<file path="config.mk">
export PLATFORM = ihp-sg13g2
export DESIGN_NAME = keypad_scanner
export DESIGN_NICKNAME = d
export VERILOG_FILES = /design/src/rtl/keypad_pkg.sv /design/src/rtl/key_event_slot.sv /design/src/rtl/keypad_scanner.sv
export SDC_FILE = /design/constraint.sdc
export NUM_CORES = 1
export LEC_CHECK = 0
export ABC_AREA = 1
export BUFFER_PORTS_ARGS = -buffer_cell sg13g2_buf_2
export CAP_MARGIN = 20
export CORE_MARGIN = 22
export CORE_UTILIZATION = 51
export CTS_CLUSTER_DIAMETER = 150
export DETAILED_ROUTE_END_ITERATION = 7
export PLACE_DENSITY = 0.8
export SETUP_SLACK_MARGIN = 0.2
export SYNTH_ARGS = -nofsm -noshare
export SYNTH_HDL_FRONTEND = slang
export SYNTH_SLANG_ARGS = --single-unit
</file>
<file path="constraint.sdc">
create_clock -name clk -period 1.05 [get_ports clk]
set_input_delay 0.105 -clock clk [delete_from_list [all_inputs] [get_ports clk]]
set_output_delay 0.105 -clock clk [all_outputs]
set_load 0.02 [all_outputs]
</file>
<file path="src/rtl/keypad_pkg.sv">
// Shared types for the keypad scanner and a legacy legend lookup for consumers.
package keypad_pkg;

    typedef enum logic [1:0] {
        SCAN    = 2'd0,
        CONFIRM = 2'd1,
        HELD    = 2'd2
    } state_e;

    // 4x4 legacy keymap: key index -> hex legend printed on the keycap.
    function automatic logic [3:0] keymap(input logic [3:0] idx);
        logic [3:0] legend;
        case (idx)
            4'd0:    legend = 4'h1;
            4'd1:    legend = 4'h2;
            4'd2:    legend = 4'h3;
            4'd3:    legend = 4'hA;
            4'd4:    legend = 4'h4;
            4'd5:    legend = 4'h5;
            4'd6:    legend = 4'h6;
            4'd7:    legend = 4'hB;
            4'd8:    legend = 4'h7;
            4'd9:    legend = 4'h8;
            4'd10:   legend = 4'h9;
            4'd11:   legend = 4'hC;
            4'd12:   legend = 4'hE;
            4'd13:   legend = 4'h0;
            4'd14:   legend = 4'hF;
            default: legend = 4'hD;
        endcase
        return legend;
    endfunction

endpackage

</file>
<file path="src/rtl/key_event_slot.sv">
// One-entry valid/ready event slot with a sticky overflow flag.
module key_event_slot
    import keypad_pkg::*;
#(
    parameter int unsigned CODE_W = 4
) (
    input  logic              clk,
    input  logic              rst,
    input  logic              post_valid,
    input  logic [CODE_W-1:0] post_code,
    input  logic              post_rel,
    input  logic              ready,
    input  logic              overflow_clr,
    output logic              valid,
    output logic [CODE_W-1:0] code,
    output logic              rel,
    output logic              overflow
);

    logic              valid_q, valid_d;
    logic [CODE_W-1:0] code_q, code_d;
    logic              rel_q, rel_d;
    logic              overflow_q, overflow_d;
    logic              load;
    logic              drop;

    // Load when the slot is empty or draining this cycle; otherwise drop and flag.
    always_comb begin
        load       = post_valid & (~valid_q | ready);
        drop       = post_valid & valid_q & ~ready;
        valid_d    = load | (valid_q & ~ready);
        code_d     = load ? post_code : code_q;
        rel_d      = load ? post_rel : rel_q;
        overflow_d = overflow_clr ? 1'b0 : (overflow_q | drop);
    end

    // Slot registers.
    always_ff @(posedge clk or negedge rst) begin
        if (!rst) begin
            valid_q    <= 1'b0;
            code_q     <= '0;
            rel_q      <= 1'b0;
            overflow_q <= 1'b0;
        end else begin
            valid_q    <= valid_d;
            code_q     <= code_d;
            rel_q      <= rel_d;
            overflow_q <= overflow_d;
        end
    end

    assign valid    = valid_q;
    assign code     = code_q;
    assign rel      = rel_q;
    assign overflow = overflow_q;

endmodule

</file>
<file path="src/rtl/keypad_scanner.sv">
// Column-scanning keypad controller: one key tracked at a time, press/repeat/release
// events delivered through a one-entry valid/ready slot.
module keypad_scanner
    import keypad_pkg::*;
#(
    parameter int unsigned N_ROWS    = 4,
    parameter int unsigned N_COLS    = 4,
    parameter int unsigned DWELL     = 16,
    parameter int unsigned REP_DELAY = 32,
    parameter int unsigned REP_RATE  = 8,
    localparam int unsigned CODE_W   = $clog2(N_ROWS * N_COLS)
) (
    input  logic              clk,
    input  logic              rst,
    input  logic [N_ROWS-1:0] row_debounced,
    input  logic              repeat_en,
    output logic [N_COLS-1:0] col,
    output logic              key_valid,
    input  logic              key_ready,
    output logic [CODE_W-1:0] key_code,
    output logic              key_release,
    output logic              overflow,
    input  logic              overflow_clr
);

    localparam int unsigned ROW_W   = $clog2(N_ROWS);
    localparam int unsigned COL_W   = $clog2(N_COLS);
    localparam int unsigned DW_W    = $clog2(DWELL);
    localparam int unsigned REP_MAX = (REP_DELAY > REP_RATE) ? REP_DELAY : REP_RATE;
    localparam int unsigned REP_W   = $clog2(REP_MAX + 1);

    state_e            state_q, state_d;
    logic [DW_W-1:0]   dwell_q, dwell_d;
    logic [COL_W-1:0]  col_index_q, col_index_d, col_next;
    logic [ROW_W-1:0]  row_q, row_d, low_row;
    logic [REP_W-1:0]  rep_q, rep_d, rep_target;
    logic              rep_first_q, rep_first_d;
    logic [N_COLS-1:0] col_q, col_d;
    logic              sample, found, row_hit;
    logic              post_valid, post_rel;
    logic [CODE_W-1:0] post_code;

    // Next-state, scan position, repeat timing and event posting.
    always_comb begin
        state_d     = state_q;
        col_index_d = col_index_q;
        row_d       = row_q;
        rep_d       = rep_q;
        rep_first_d = rep_first_q;
        post_valid  = 1'b0;
        post_rel    = 1'b0;

        sample  = (dwell_q == DW_W'(DWELL - 1));
        dwell_d = sample ? '0 : dwell_q + DW_W'(1);
        col_next = (col_index_q == COL_W'(N_COLS - 1)) ? '0 : col_index_q + COL_W'(1);
        row_hit  = row_debounced[row_q];
        rep_target = rep_first_q ? REP_W'(REP_RATE) : REP_W'(REP_DELAY);
        post_code  = CODE_W'(row_q) * CODE_W'(N_COLS) + CODE_W'(col_index_q);

        found   = 1'b0;
        low_row = '0;
        for (int unsigned i = 0; i < N_ROWS; i++) begin
            if (row_debounced[i] && !found) begin
                found   = 1'b1;
                low_row = ROW_W'(i);
            end
        end

        case (state_q)
            SCAN: begin
                if (sample) begin
                    if (found) begin
                        row_d   = low_row;
                        state_d = CONFIRM;
                    end else begin
                        col_index_d = col_next;
                    end
                end
            end
            CONFIRM: begin
                if (sample) begin
                    if (row_hit) begin
                        state_d     = HELD;
                        post_valid  = 1'b1;
                        rep_d       = '0;
                        rep_first_d = 1'b0;
                    end else begin
                        state_d     = SCAN;
                        col_index_d = col_next;
                    end
                end
            end
            HELD: begin
                if (sample) begin
                    if (!row_hit) begin
                        post_valid  = 1'b1;
                        post_rel    = 1'b1;
                        state_d     = SCAN;
                        col_index_d = col_next;
                    end else if (repeat_en) begin
                        if (rep_q + REP_W'(1) == rep_target) begin
                            post_valid  = 1'b1;
                            rep_d       = '0;
                            rep_first_d = 1'b1;
                        end else begin
                            rep_d = rep_q + REP_W'(1);
                        end
                    end
                end
            end
            default: state_d = SCAN;
        endcase

        if (!repeat_en) begin
            rep_d       = '0;
            rep_first_d = 1'b0;
        end

        // Decoding the next index keeps col aligned with col_index_q.
        col_d = ~(N_COLS'(1) << col_index_d);
    end

    // Scanner state registers.
    always_ff @(posedge clk or negedge rst) begin
        if (!rst) begin
            state_q     <= SCAN;
            dwell_q     <= '0;
            col_index_q <= '0;
            row_q       <= '0;
            rep_q       <= '0;
            rep_first_q <= 1'b0;
            col_q       <= ~N_COLS'(1);
        end else begin
            state_q     <= state_d;
            dwell_q     <= dwell_d;
            col_index_q <= col_index_d;
            row_q       <= row_d;
            rep_q       <= rep_d;
            rep_first_q <= rep_first_d;
            col_q       <= col_d;
        end
    end

    assign col = col_q;

    key_event_slot #(
        .CODE_W(CODE_W)
    ) u_slot (
        .clk          (clk),
        .rst          (rst),
        .post_valid   (post_valid),
        .post_code    (post_code),
        .post_rel     (post_rel),
        .ready        (key_ready),
        .overflow_clr (overflow_clr),
        .valid        (key_valid),
        .code         (key_code),
        .rel          (key_release),
        .overflow     (overflow)
    );

endmodule

</file>
<file path="ihp-sg13g2_excerpts/config.mk">
# From ihp-sg13g2/config.mk (excerpt)
# The design's config.mk overrides what is set with ?=.
export DONT_USE_CELLS += \
sg13g2_lgcp_1 \
sg13g2_sighold \
sg13g2_slgcp_1 \
sg13g2_dfrbp_2
export IO_PLACER_V ?= Metal2
export IO_PLACER_H ?= Metal3
export MIN_ROUTING_LAYER    ?= Metal2
export MAX_ROUTING_LAYER    ?= Metal5
</file>
<file path="ihp-sg13g2_excerpts/tech.lef">
# From ihp-sg13g2/lef/sg13g2_tech.lef (excerpt)
LAYER Metal2
  TYPE ROUTING ;
  DIRECTION VERTICAL ;
  PITCH 0.48 ;
  WIDTH 0.20 ;
END Metal2
LAYER Metal3
  TYPE ROUTING ;
  DIRECTION HORIZONTAL ;
  PITCH 0.42 ;
  WIDTH 0.20 ;
END Metal3
LAYER Metal4
  TYPE ROUTING ;
  DIRECTION VERTICAL ;
  PITCH 0.48 ;
  WIDTH 0.20 ;
END Metal4
LAYER Metal5
  TYPE ROUTING ;
  DIRECTION HORIZONTAL ;
  PITCH 0.42 ;
  WIDTH 0.20 ;
END Metal5
# From ihp-sg13g2/lef/sg13g2_stdcell.lef (excerpt)
SITE CoreSite
  CLASS CORE ;
  SIZE 0.48 BY 3.78 ;
END CoreSite
</file>
<file path="ihp-sg13g2_excerpts/setRC.tcl">
# From ihp-sg13g2/setRC.tcl (excerpt)
# Resistance in kohm and capacitance in pF, per um of wire. Final timing uses extracted values instead.
set_layer_rc -layer Metal2 -resistance 2.53519E-03 -capacitance 1.69121E-04
set_layer_rc -layer Metal3 -resistance 1.54329E-03 -capacitance 1.82832E-04
set_layer_rc -layer Metal4 -resistance 6.31424E-04 -capacitance 1.66454E-04
set_layer_rc -layer Metal5 -resistance 6.84051E-04 -capacitance 8.57431E-05
set_wire_rc -signal -resistance 2.07259E-03 -capacitance 1.73072E-04
set_wire_rc -clock -resistance 2.48603E-03 -capacitance 1.44812E-04
</file>
<file path="ihp-sg13g2_excerpts/cells.lib">
/* Parts of the Liberty data used for synthesis and timing (excerpt, values as in the source).
   Cells: for some kinds of gate, the type with the most total area after synthesis (run 1). Some
   cells of the worst setup path after layout (run 1) are included. Delay tables are given for some
   arcs of that path. Further tables are examples, with their first few index points only.
   Everything else is left out. */
/* ihp-sg13g2/lib/sg13g2_stdcell_typ_1p20V_25C.lib */
library (sg13g2_stdcell_typ_1p20V_25C) {
  delay_model : table_lookup;
  capacitive_load_unit (1,pf);
  leakage_power_unit : "1pW";
  time_unit : "1ns";
  voltage_unit : "1V";
  input_threshold_pct_fall : 50;
  input_threshold_pct_rise : 50;
  nom_temperature : 25;
  nom_voltage : 1.2;
  output_threshold_pct_fall : 50;
  output_threshold_pct_rise : 50;
  slew_lower_threshold_pct_fall : 20;
  slew_lower_threshold_pct_rise : 20;
  slew_upper_threshold_pct_fall : 80;
  slew_upper_threshold_pct_rise : 80;
  operating_conditions (sg13g2_stdcell_typ_1p20V_25C) {
    process : 1;
    temperature : 25;
    voltage : 1.2;
  }
  lu_table_template (TIMING_DELAY_7x7ds1) {
    variable_1 : input_net_transition;
    variable_2 : total_output_net_capacitance;
  }
  power_lut_template (passive_POWER_7x1ds1) {
    variable_1 : input_transition_time;
  }
  cell (sg13g2_buf_2) {
    area : 9.072;
    pin (X) {
      direction : "output";
      function : "A";
      timing () {
        related_pin : "A";
        timing_sense : positive_unate;
        timing_type : combinational;
        cell_rise (TIMING_DELAY_7x7ds1) {
          index_1 ("0.0186, 0.0966, 0.174, 0.3294, 0.6408, 1.263, 2.5074");
          index_2 ("0.001, 0.0468, 0.078, 0.1296, 0.216, 0.36, 0.6");
          values ( \
            "0.0560683, 0.126202, 0.169967, 0.241918, 0.362315, 0.562233, 0.895548", \
            "0.0935084, 0.164723, 0.20844, 0.280341, 0.400506, 0.601202, 0.934418", \
            "0.117733, 0.190429, 0.234213, 0.306203, 0.42641, 0.626761, 0.960431", \
            "0.152792, 0.229717, 0.272788, 0.344359, 0.46425, 0.664215, 0.997503", \
            "0.200937, 0.287749, 0.330368, 0.401223, 0.520785, 0.719891, 1.05289", \
            "0.26609, 0.368462, 0.411913, 0.48229, 0.601108, 0.800279, 1.13212", \
            "0.354724, 0.48041, 0.528316, 0.600564, 0.719995, 0.917843, 1.24889" \
          );
        }
      }
    }
    pin (A) {
      direction : "input";
      capacitance : 0.00261926;
    }
  }
  cell (sg13g2_dfrbpq_1) {
    area : 48.9888;
    cell_leakage_power : 510.516;
    pin (Q) {
      direction : "output";
      function : "IQ";
    }
    pin (CLK) {
      direction : "input";
      capacitance : 0.00276968;
      internal_power () {
        rise_power (passive_POWER_7x1ds1) {
          index_1 ("0.0186, 0.0966, 0.174");
          values ( \
            "0.0110468, 0.0106605, 0.0106869" \
          );
        }
      }
    }
    pin (D) {
      direction : "input";
      capacitance : 0.00141962;
    }
    pin (RESET_B) {
      direction : "input";
      capacitance : 0.00508666;
    }
    ff (IQ,IQN) {
      clear : "RESET_B'";
      clocked_on : "CLK";
      next_state : "D";
    }
  }
  cell (sg13g2_inv_1) {
    area : 5.4432;
    cell_leakage_power : 63.0032;
    pin (Y) {
      direction : "output";
      function : "!(A)";
    }
    pin (A) {
      direction : "input";
      capacitance : 0.00286745;
    }
  }
  cell (sg13g2_nand2_1) {
    area : 7.2576;
    cell_leakage_power : 81.2456;
    pin (Y) {
      direction : "output";
      function : "!(A*B)";
    }
    pin (A) {
      direction : "input";
      capacitance : 0.00288593;
    }
    pin (B) {
      direction : "input";
      capacitance : 0.00297812;
    }
  }
  cell (sg13g2_o21ai_1) {
    area : 9.072;
    pin (Y) {
      direction : "output";
      function : "!((A1+A2)*B1)";
      timing () {
        related_pin : "A2";
        timing_sense : negative_unate;
        timing_type : combinational;
        cell_rise (TIMING_DELAY_7x7ds1) {
          index_1 ("0.0186, 0.0966, 0.174, 0.3294, 0.6408, 1.263, 2.5074");
          index_2 ("0.001, 0.0234, 0.039, 0.0648, 0.108, 0.18, 0.3");
          values ( \
            "0.0584838, 0.216364, 0.323736, 0.501108, 0.797254, 1.29094, 2.11355", \
            "0.0878974, 0.251992, 0.359716, 0.537206, 0.834034, 1.32767, 2.1505", \
            "0.108542, 0.286795, 0.394957, 0.572486, 0.869307, 1.3633, 2.186", \
            "0.138326, 0.351492, 0.466028, 0.646014, 0.942668, 1.43697, 2.25916", \
            "0.182284, 0.454787, 0.590403, 0.787454, 1.09313, 1.58775, 2.4096", \
            "0.246029, 0.602823, 0.773941, 1.01491, 1.36082, 1.8818, 2.7062", \
            "0.341258, 0.812032, 1.03885, 1.34698, 1.78162, 2.39048, 3.28783" \
          );
        }
      }
    }
    pin (A1) {
      direction : "input";
      capacitance : 0.00337155;
    }
    pin (A2) {
      direction : "input";
      capacitance : 0.0033406;
    }
    pin (B1) {
      direction : "input";
      capacitance : 0.00320963;
    }
  }
}
</file>
# Cells and area after synthesis (run 1), for the excerpt's cell types
# cell count area_um2
set synth_cells_by_type {}
lappend synth_cells_by_type {dfrbpq_1 28 1371.7}
lappend synth_cells_by_type {nand2_1 23 166.9}
lappend synth_cells_by_type {inv_1 27 147.0}
lappend synth_cells_by_type {o21ai_1 13 117.9}
lappend synth_cells_by_type {buf_2 1 9.1}
lappend synth_cells_by_type {{other types (17)} 63 636.8}
lappend synth_cells_by_type {{all cells} 155 2449.4}

# Slew, load and delay along the final worst setup path (run 1)
# With extracted wires. A load is pins plus wire; the timer also models wire resistance, so a delay can differ from the table's value at that load.
dict set report layout_path_start {
  path_type {flip-flop to flip-flop}
  launch_clock_arrival_ns 0.2121
}
# cell arc edge_in_out wire_delay_in_ns in_slew_ns fanout load_pF arc_delay_ns
set layout_arcs {}
lappend layout_arcs {dfrbpq_2 {CLK to Q} {rise to fall} 0.0000 0.0798 3 0.0141 0.2140}
lappend layout_arcs {nand2_2 {B to Y} {fall to rise} 0.0001 0.0347 2 0.0127 0.0473}
lappend layout_arcs {buf_1 {A to X} {rise to rise} 0.0001 0.0403 1 0.0048 0.0700}
lappend layout_arcs {buf_1 {A to X} {rise to rise} 0.0000 0.0295 1 0.0062 0.0695}
lappend layout_arcs {buf_2 {A to X} {rise to rise} 0.0001 0.0344 1 0.0104 0.0780}
lappend layout_arcs {buf_2 {A to X} {rise to rise} 0.0002 0.0326 1 0.0116 0.0789}
lappend layout_arcs {buf_1 {A to X} {rise to rise} 0.0002 0.0347 1 0.0049 0.0679}
lappend layout_arcs {buf_1 {A to X} {rise to rise} 0.0000 0.0298 1 0.0051 0.0665}
lappend layout_arcs {buf_1 {A to X} {rise to rise} 0.0001 0.0304 1 0.0030 0.0604}
lappend layout_arcs {buf_1 {A to X} {rise to rise} 0.0000 0.0225 1 0.0038 0.0596}
lappend layout_arcs {buf_1 {A to X} {rise to rise} 0.0000 0.0254 1 0.0082 0.0737}
lappend layout_arcs {buf_2 {A to X} {rise to rise} 0.0001 0.0423 1 0.0057 0.0747}
lappend layout_arcs {buf_1 {A to X} {rise to rise} 0.0001 0.0246 1 0.0044 0.0623}
lappend layout_arcs {buf_1 {A to X} {rise to rise} 0.0000 0.0277 1 0.0076 0.0729}
lappend layout_arcs {a21oi_2 {A1 to Y} {rise to fall} 0.0001 0.0398 2 0.0080 0.0591}
lappend layout_arcs {o21ai_1 {A2 to Y} {fall to rise} 0.0001 0.0487 1 0.0024 0.0797}
dict set report layout_path_end {
  t_arrival_ns 1.4482
  required_ns 1.1439
  slack_ns -0.3043
}

==> results.py, run 1 <==
metrics = {
    "clock_network": {
        "clockRootBuffer": "buf_2",
        "clk_latency_ps": 220,
        "clk_pin_slew_worst_paths_ps": 80,
        "clockBufferDepth": 2,
        "h-tree-depth": 2,
        "numCtsBuffers": 5,
        "cts_tree": "built",
        "cts.sinks": 28,
    },
    "floorplanning": {
        "die_y_um": 113.3,
        "ioPinCount": 20,
        "core_um2": 4703,
        "die_w_um": 113.3,
        "dieArea_um2": 12840,
        "tap_cells": 0,
        "start_util_pct": 52.08,
        "rows": 18,
    },
    "timing": {
        "finalSetupViolCount": 22,
        "hold_viol_final": 0,
        "max_freq_ghz": 0.7384,
        "period_needed_ps": 1354,
        "tns_ps": -3440,
        "hold_ws_ps": 90.71,
        "finClkSkew_ps": 5.679,
        "maxSlewHeadroom_pct": 91.05,
        "min_period_over_period_pct": 129.0,
        "tightest_slew_ps": 224.5,
        "drv_fanout": 0,
        "worst_slack_ps": -304.3,
        "drv_slew": 0,
        "rsz0062_at_grt": "true",
    },
    "detailed_routing": {
        "first_pass_iters": 4,
        "first_iter_violations": 88,
        "viasPerCell": 5.613,
        "wl_per_cell_um": 21.51,
        "vias": 1392,
        "routed_wl_mm": 5.334,
        "ant_nets": 0,
        "drc": 0,
    },
    "global_route": {
        "grt_first_pass_wirelength_mm": 8.121,
        "grt_max_degree": 9,
        "antenna_found_initial": 0,
        "grt_pass1_vias": 1370,
        "grt.overflow.total": 0,
        "track_usage_pct": 5.859,
    },
    "critical_path": {
        "cp_slowest_stage_delay_ps": 210,
        "criticalPathCategory": "flop to flop",
        "crit_path_cell_trace": "nand2_2 > buf_1 > buf_1 > buf_2 > buf_2 > buf_1 > buf_1 > buf_1 > buf_1 > buf_1 > buf_2 > buf_1 > buf_1 > a21oi_2 > o21ai_1",
        "cp-start-kind": "flop",
        "cp_data_required_time_ps": 1140,
        "r2r_start": "rep_q[0]",
        "cp.buffers_inverters": 12,
        "cp-end-kind": "flop",
        "critPathTopFamily": "buffers and inverters",
        "cpMaxStageDelayCell": "dfrbpq_2",
        "startpoint": "rep_q[0]",
        "arrival_ps": 1450,
        "cp_max_fo": 3,
        "cp_common_cell": "buf_1",
    },
    "logic_synthesis": {
        "synthTopCellsByCount": "28 x dfrbpq_1, 27 x inv_1, 23 x nand2_1",
        "synth_cells": 155,
        "yosysMostFrequentCell": "dfrbpq_1",
        "synth_area_leaders": "dfrbpq_1 56%, nand2_1 6.8%, inv_1 6.0%, o21ai_1 4.8%, nand3_1 4.1%",
        "avgSynthCellArea_um2": 15.80,
        "synth_warnings": 1,
        "synth_seq_cells": 28,
        "yosysTopAreaCell": "dfrbpq_1",
        "ys.flop_type": "dfrbpq_1",
        "synth_top_area_share_pct": 56.00,
        "yosysSeqAreaShare_pct": 56.00,
        "yosysUniqueCellTypes": 22,
        "synthesis.area_um2": 2449,
        "synth_nets": 164,
    },
    "power": {
        "ir_drop_v": 0.007696,
        "p_per_area_nw_per_um2": 743.1,
        "power.leakage_nw": 108.7,
    },
    "placement": {
        "io_buffers": 19,
        "dp_hpwl_mm": 3.519,
        "place_congestion": 0.5157,
        "post-place-ws_ps": -172.0,
        "place_area_um2": 2950,
    },
    "hold_path": {
        "min-delay-start": "row_debounced[0]",
        "hold_class": "primary input to flop",
    },
    "outcome": {
        "failed_checks": "negative setup slack",
        "status": "complete, but fails checks",
    },
    "job": {
        "maxCapViolations": 0,
    },
    "finish": {
        "drive_above_1_share_pct": 33.06,
        "finalNetCount": 256,
        "syn_to_final_growth_pct": 35.93,
        "final_util_pct": 70.79,
        "final_cell_area_um2": 3329,
        "n_antenna_cell": 0,
    },
}
## cell usage in the layout, fill, tap and decap left out, types with 2 or more instances in the layout
cell type  netlist  routed
buf_2            1      33
inv_1           27      22
nand2_2          6      17
buf_4            0       2
buf_1            0      57
nand4_1          8       8
a21oi_2          0       4
dfrbpq_2         0       7
a21o_1           2       2
nor2_1          10       5
nor2_2           1       6
xnor2_1          4       4
inv_2            2       7
nor2b_2          1       2
dfrbpq_1        28      21
o21ai_1         13      13
nand2_1         23      12
xor2_1           3       3
a21oi_1          8       4
nand3_1         11      11
## flip-flops by register name (all words and copies together), names as in the netlist
name / count
rep_first_q: 1
row_q: 2
u_slot.rel: 1
dwell_q: 4
col_index_q: 2
col: 4
u_slot.code: 4
u_slot.overflow: 1
state_q: 2
u_slot.valid: 1
rep_q: 6
## report_power, final
| group | internal, mW | total [mW] | switching [mW] |
|---|---|---|---|
| clock | 0.128 | 0.351 | 0.223 |
| combinational | 0.163 | 0.397 | 0.233 |
| sequential | 1.65 | 1.73 | 0.0725 |
| total | 1.95 | 2.47 | 0.528 |
## path summary, 6_finish.rpt
path | end | slack, ps | cells past startpoint
min in group asynchronous | dwell_q[1] | 100 | 1
min reg2reg | dwell_q[3] | 300 | 1
max reg2reg | rep_q[2] | -300 | 15
max | rep_q[2] | -300 | 15
max in group asynchronous | dwell_q[0] | 670 | 2
min | row_q[0] | 90 | 4
## routing by layer
metal | vias to the layer above | global-route usage, % | share of wire, % | routed length (µm)
Metal4 | 0 | 0.8880 | 10 | 544
Metal2 | 604 | 16.56 | 53 | 2820
Metal3 | 84 | 7.384 | 37 | 1968
Metal5 | - | 0 | 0 | 0
Metal1 | 704 | - | - | -
## per-stage QoR
step	power (mW)	std cells
floorplan	1.931	155
global placement	2.089	210
detailed placement	2.114	210
CTS	2.462	246
global route	2.559	248
finish	2.474	248
## worst min-delay path, cell delays in order
cell and delay (ps):
buf_2 60, inv_1 40, nand3_1 40, o21ai_1 40
## logic make-up (layout without fill, tap and decap cells)
| family | Yosys count | in the layout | share of synthesized area (%) |
|---|---|---|---|
| AOI/OAI and AO/OA | 24 | 24 | 9.258 |
| buffers and inverters | 31 | 124 | 7.408 |
| DFF | 28 | 28 | 56.00 |
| xor gates and xnor gates | 7 | 7 | 4.148 |
| and+or+nand+nor | 65 | 65 | 23.19 |
## layout make-up
class	instances	area, µm²
inverters	30	181.4
clock buffers	8	67.13
multi-input cells	96	981.6
repair buffers	86	714.9
fillers	210	1374
flip-flops and latches	28	1384
## repair_timing
item,CTS,global route
gates resized for setup,14,15
setup endpoints to repair,24,24
pin swaps,17,9
setup buffers,27,2
hold buffers,1,0
hold endpoints to repair,1,0
No activity file was read; power rests on OpenSTA's default activity.
==> run 2, diff against run 1 <==
Settings changed: ABC_AREA 1 to not set.
==> run 2 against run 1 <==
Effect of this change: clock skew shrank 1.3 ps; die area grew 1.5%; area after synthesis grew 2.5%; sequential cell count is the same; routed wire length shrank 12%; sequential power shrank 9.8%; via count shrank 12%; clock power grew 16%; critical path depth shrank 8; sequential share of layout area grew 1.7 points; fmax grew 17%; hold slack gained 20 ps; the run still ends with negative setup slack unresolved.
==> results.py, run 2 <==
metrics = {
    "timing": {
        "period_needed_ps": 1162,
        "min_period_over_period_pct": 110.7,
        "hold_viol_final": 0,
        "hold_ws_ps": 110.5,
        "finalSetupViolCount": 18,
        "rsz0062_at_grt": "true",
        "maxSlewHeadroom_pct": 90.91,
        "finClkSkew_ps": 4.345,
        "max_freq_ghz": 0.8605,
        "worst_slack_ps": -112.1,
        "drv_fanout": 0,
        "tightest_slew_ps": 227.9,
        "drv_slew": 0,
    },
    "clock_network": {
        "numCtsBuffers": 5,
        "cts_hold_repair.buffers": 0,
        "clk_latency_ps": 200,
        "clockBufferDepth": 2,
        "h-tree-depth": 2,
        "clockRootBuffer": "buf_4",
        "clk_pin_slew_worst_paths_ps": 50,
        "cts.sinks": 28,
        "cts_tree": "built",
    },
    "power": {
        "power.leakage_nw": 117.6,
        "p_per_area_nw_per_um2": 698.8,
        "ir_drop_v": 0.007536,
        "power_mw": 2.242,
    },
    "global_route": {
        "grt_pass1_vias": 1138,
        "track_usage_pct": 4.989,
        "grt_first_pass_wirelength_mm": 6.883,
        "grt_max_degree": 9,
        "grt.overflow.total": 0,
        "antenna_found_initial": 0,
    },
    "critical_path": {
        "r2r_start": "row_q[0]",
        "critPathTopFamily": "compound AO/OA/AOI/OAI gates",
        "cp_max_fo": 4,
        "cp_slowest_stage_delay_ps": 240,
        "cp-start-kind": "flop",
        "criticalPathCategory": "flop to flop",
        "cp_data_required_time_ps": 1120,
        "cpMaxStageDelayCell": "mux4_1",
        "arrival_ps": 1230,
        "crit_path_cell_trace": "mux4_1 > buf_1 > nor2b_1 > o21ai_1 > buf_1 > nand2_1 > o21ai_1",
        "cp-end-kind": "flop",
        "startpoint": "row_q[0]",
        "cp.buffers_inverters": 2,
    },
    "finish": {
        "final_cell_mix": "36 x buf_1, 27 x buf_2, 19 x dfrbpq_1",
        "fin_cells": 209,
        "syn_to_final_growth_pct": 27.75,
        "multi_input_area_um2": 1101,
        "regMostFlops": "rep_q",
        "final_common_cell": "buf_1",
        "seqCellArea_um2": 1388,
        "final_util_pct": 67.28,
        "largest_reg_flops": 6,
        "finalNetCount": 218,
        "drive_above_1_share_pct": 28.23,
        "fillCellCount": 229,
        "n_antenna_cell": 0,
    },
    "logic_synthesis": {
        "synth_top_area_share_pct": 54.63,
        "synth_warnings": 1,
        "ys.flop_type": "dfrbpq_1",
        "synth_cells": 140,
        "synth_seq_cells": 28,
        "synth_nets": 149,
        "yosysMostFrequentCell": "dfrbpq_1",
        "yosysUniqueCellTypes": 28,
        "synthesis.area_um2": 2511,
        "yosysSeqAreaShare_pct": 54.63,
        "synth_area_leaders": "dfrbpq_1 55%, mux2_1 5.1%, o21ai_1 4.7%, nand2_1 3.2%, inv_1 3.0%",
        "synthTopCellsByCount": "28 x dfrbpq_1, 14 x inv_1, 13 x o21ai_1",
        "avgSynthCellArea_um2": 17.94,
        "yosysTopAreaCell": "dfrbpq_1",
    },
    "hold_path": {
        "hold_class": "primary input to flop",
        "min-delay-start": "overflow_clr",
    },
    "outcome": {
        "status": "complete, but fails checks",
        "failed_checks": "negative setup slack",
    },
    "placement": {
        "dp.cells": 186,
        "dp_hpwl_mm": 3.314,
        "io_buffers": 19,
        "place_congestion": 0.5048,
    },
    "floorplanning": {
        "ioPinCount": 20,
        "dieArea_um2": 13030,
        "die_y_um": 114.2,
        "start_util_pct": 52.66,
        "die_w_um": 114.2,
        "core_um2": 4768,
        "rows": 18,
        "tap_cells": 0,
    },
    "detailed_routing": {
        "vias": 1225,
        "first_pass_iters": 4,
        "viasPerCell": 5.861,
        "drc": 0,
        "wl_per_cell_um": 22.41,
        "routed_wl_mm": 4.684,
        "ant_nets": 0,
        "first_iter_violations": 95,
    },
    "job": {
        "maxCapViolations": 0,
    },
}
==> run 2: per-stage QoR <==
| stage | setup WS, ps | TNS, ps | cell area (µm²) |
|---|---|---|---|
| final | -112.1 | -1065 | 3208 |
| after floorplan | -59.47 | -297.4 | 2551 |
| after CTS | -75.35 | -618.9 | 3104 |
| after global placement | -58.85 | -339.2 | 2928 |
| after detailed placement | -102.8 | -819.9 | 2928 |
| after global routing | -172.3 | -2282 | 3208 |
==> run 2: layer usage <==
layer   vias to the layer above  global-route usage, %  routed length [µm]
Metal2                      537                  13.34                2493
Metal5                        -                      0                   0
Metal1                      649                      -                   -
Metal3                       39                  7.411                1971
Metal4                        0                      0                 219
==> run 2: kinds of logic after synthesis <==
logic type	share of synthesized area [%]
XOR/XNOR	3.468
buffers and inverters	3.613
flip-flops	54.63
AND/OR/NAND/NOR	21.46
multiplexers	6.576
AO/OA/AOI/OAI	10.25
==> run 2: timing repair <==
| action | CTS | global route |
|---|---|---|
| resized for setup | 7 | 9 |
| setup endpoints to repair | 24 | 24 |
| pin swaps | 9 | 9 |
| setup buffers | 7 | 9 |
==> run 2: layout make-up <==
cell class / count / share of cell area [%]
clock buffer: 7 / 2.715
inverter: 14 / 2.432
multi-input combinational: 96 / 34.33
sequential: 28 / 43.27
timing repair buffer: 64 / 17.25
==> run 2: path summary, 6_finish.rpt <==
path | end | slack, ps | depth (start not counted)
worst max-delay path | col[2] | -110 | 7
worst min-delay path | u_slot.overflow | 110 | 3
worst max register to register | col[2] | -110 | 7
worst min register to register | dwell_q[3] | 300 | 1
max in group asynchronous | col[2] | 590 | 2
min in group asynchronous | row_q[0] | 160 | 1
==> run 2: worst reg2reg max path, delay by kind of cell, from the launching register on <==
family | cells | stage delay (ps)
muxes | 1 | 240
and+or+nand+nor | 2 | 100
buffers and inverters | 2 | 230
DFF | 1 | 190
AOI/OAI and AO/OA | 2 | 280
==> run 2: power breakdown <==
group	internal (mW)	switching (mW)
combinational	0.127	0.143
clock	0.197	0.211
sequential	1.53	0.0354
==> run 3, diff against run 2 <==
Settings changed: CAP_MARGIN 20 to 40, RECOVER_POWER set to 50.
==> run 3 against run 2 <==
Effect of this change: highest routed layer unchanged; clock skew hardly changed; sequential share of layout area is essentially flat; non-clock buffer count is the same; the run still ends with negative setup slack unresolved; sequential power is essentially flat; cell count did not move; critical path depth is the same; global-route usage did not move; first-iteration DRC count did not move; critical path type unchanged; utilization about the same; fmax hardly changed; routed wire length decreased by 0.13%.
==> results.py, run 3 (synthesis results as in run 2) <==
metrics = {
    "outcome": {
        "status": "complete, but fails checks",
        "failed_checks": "negative setup slack",
    },
    "detailed_routing": {
        "vias": 1231,
        "ant_nets": 0,
        "viasPerCell": 5.890,
        "first_iter_violations": 95,
        "wl_per_cell_um": 22.38,
        "first_pass_iters": 4,
        "drc": 0,
        "routed_wl_mm": 4.678,
    },
    "timing": {
        "max_freq_ghz": 0.8599,
        "period_needed_ps": 1163,
        "tns_ps": -1089,
        "drv_fanout": 0,
        "finClkSkew_ps": 4.003,
        "rsz0062_at_grt": "true",
        "tightest_slew_ps": 232.8,
        "maxSlewHeadroom_pct": 90.71,
        "finalSetupViolCount": 18,
        "drv_slew": 0,
        "worst_slack_ps": -113.0,
        "min_period_over_period_pct": 110.8,
        "hold_viol_final": 0,
    },
    "floorplanning": {
        "die_w_um": 114.2,
        "core_um2": 4768,
        "die_y_um": 114.2,
        "tap_cells": 0,
        "rows": 18,
        "dieArea_um2": 13030,
        "ioPinCount": 20,
        "start_util_pct": 52.66,
    },
    "clock_network": {
        "numCtsBuffers": 5,
        "cts_hold_repair.buffers": 0,
        "cts_tree": "built",
        "cts.sinks": 28,
        "clk_pin_slew_worst_paths_ps": 50,
        "clockBufferDepth": 2,
        "clk_latency_ps": 200,
        "h-tree-depth": 2,
        "clockRootBuffer": "buf_4",
    },
    "hold_path": {
        "hold_class": "primary input to flop",
        "min-delay-start": "overflow_clr",
    },
    "finish": {
        "largest_reg_flops": 6,
        "final_util_pct": 67.24,
        "n_antenna_cell": 0,
        "final_common_cell": "buf_1",
        "fillCellCount": 230,
        "drive_above_1_share_pct": 27.75,
        "regMostFlops": "rep_q",
        "finalNetCount": 218,
        "final_cell_mix": "37 x buf_1, 26 x buf_2, 19 x dfrbpq_1",
        "syn_to_final_growth_pct": 27.67,
        "fin_cells": 209,
    },
    "placement": {
        "dp_hpwl_mm": 3.314,
        "place_congestion": 0.5048,
        "dp.cells": 186,
        "io_buffers": 19,
    },
    "power": {
        "ir_drop_v": 0.005928,
        "power.leakage_nw": 117.5,
        "p_per_area_nw_per_um2": 699.1,
        "power_mw": 2.241,
    },
    "global_route": {
        "grt_first_pass_wirelength_mm": 6.883,
        "grt_pass1_vias": 1138,
        "grt.overflow.total": 0,
        "antenna_found_initial": 0,
        "track_usage_pct": 4.989,
        "grt_max_degree": 9,
    },
    "critical_path": {
        "startpoint": "row_q[0]",
        "crit_path_cell_trace": "mux4_1 > buf_1 > nor2b_1 > o21ai_1 > buf_1 > nand2_1 > o21ai_1",
        "cpMaxStageDelayCell": "mux4_1",
        "cp-end-kind": "flop",
        "r2r_start": "row_q[0]",
        "cp_slowest_stage_delay_ps": 240,
        "cp.buffers_inverters": 2,
        "cp_max_fo": 4,
        "arrival_ps": 1230,
        "cp_data_required_time_ps": 1120,
        "critPathTopFamily": "compound AO/OA/AOI/OAI gates",
        "cp-start-kind": "flop",
        "criticalPathCategory": "flop to flop",
    },
    "job": {
        "maxCapViolations": 0,
    },
}
[run 3: final timing paths]
check | end | slack (ps) | cells past startpoint
hold / removal | u_slot.overflow | 110 | 3
setup / recovery | col[2] | -110 | 7
setup reg to reg | col[2] | -110 | 7
hold reg to reg | dwell_q[3] | 300 | 1
min in group asynchronous | row_q[0] | 270 | 1
max in group asynchronous | col[2] | 490 | 2
[run 3: area by class of cell]
class | instances | area [µm²] | share of cell area (%)
clock buffer | 7 | 87.09 | 2.716
inverter | 14 | 78.02 | 2.434
sequential | 28 | 1388 | 43.29
multi-input combinational | 96 | 1101 | 34.35
timing repair buffer | 64 | 551.6 | 17.20
[run 3: tightest hold or removal path: cells and delay by family]
| family | cells | cell delay [ps] |
|---|---|---|
| AND/OR/NAND/NOR | 1 | 70 |
| buffers and inverters | 1 | 60 |
| AO/OA/AOI/OAI | 1 | 40 |
[run 3: where the power goes]
part	internal [mW]	switching, mW
sequential	1.53	0.0353
clock	0.197	0.211
combinational	0.126	0.144
[run 3: metal layers]
layer | global-route usage (%) | routed length (µm)
Metal5 | 0 | 0
Metal4 | 0 | 248
Metal3 | 7.411 | 1968
Metal2 | 13.34 | 2462
[run 3: what timing repair did]
action,in CTS,in global routing
pin swaps,9,9
gates cloned,0,0
resized for setup,7,9
endpoints found under the setup margin,24,24
setup buffers,7,9
[run 3: stage by stage]
step                cell area [µm²]  setup slack [ps]  hold WS, ps
finish                         3206            -113.0        110.6
global placement               2928            -58.85        266.7
global route                   3206            -172.3        108.8
detailed placement             2928            -102.8        272.5
CTS                            3104            -75.35        106.1
floorplan                      2551            -59.47        202.0
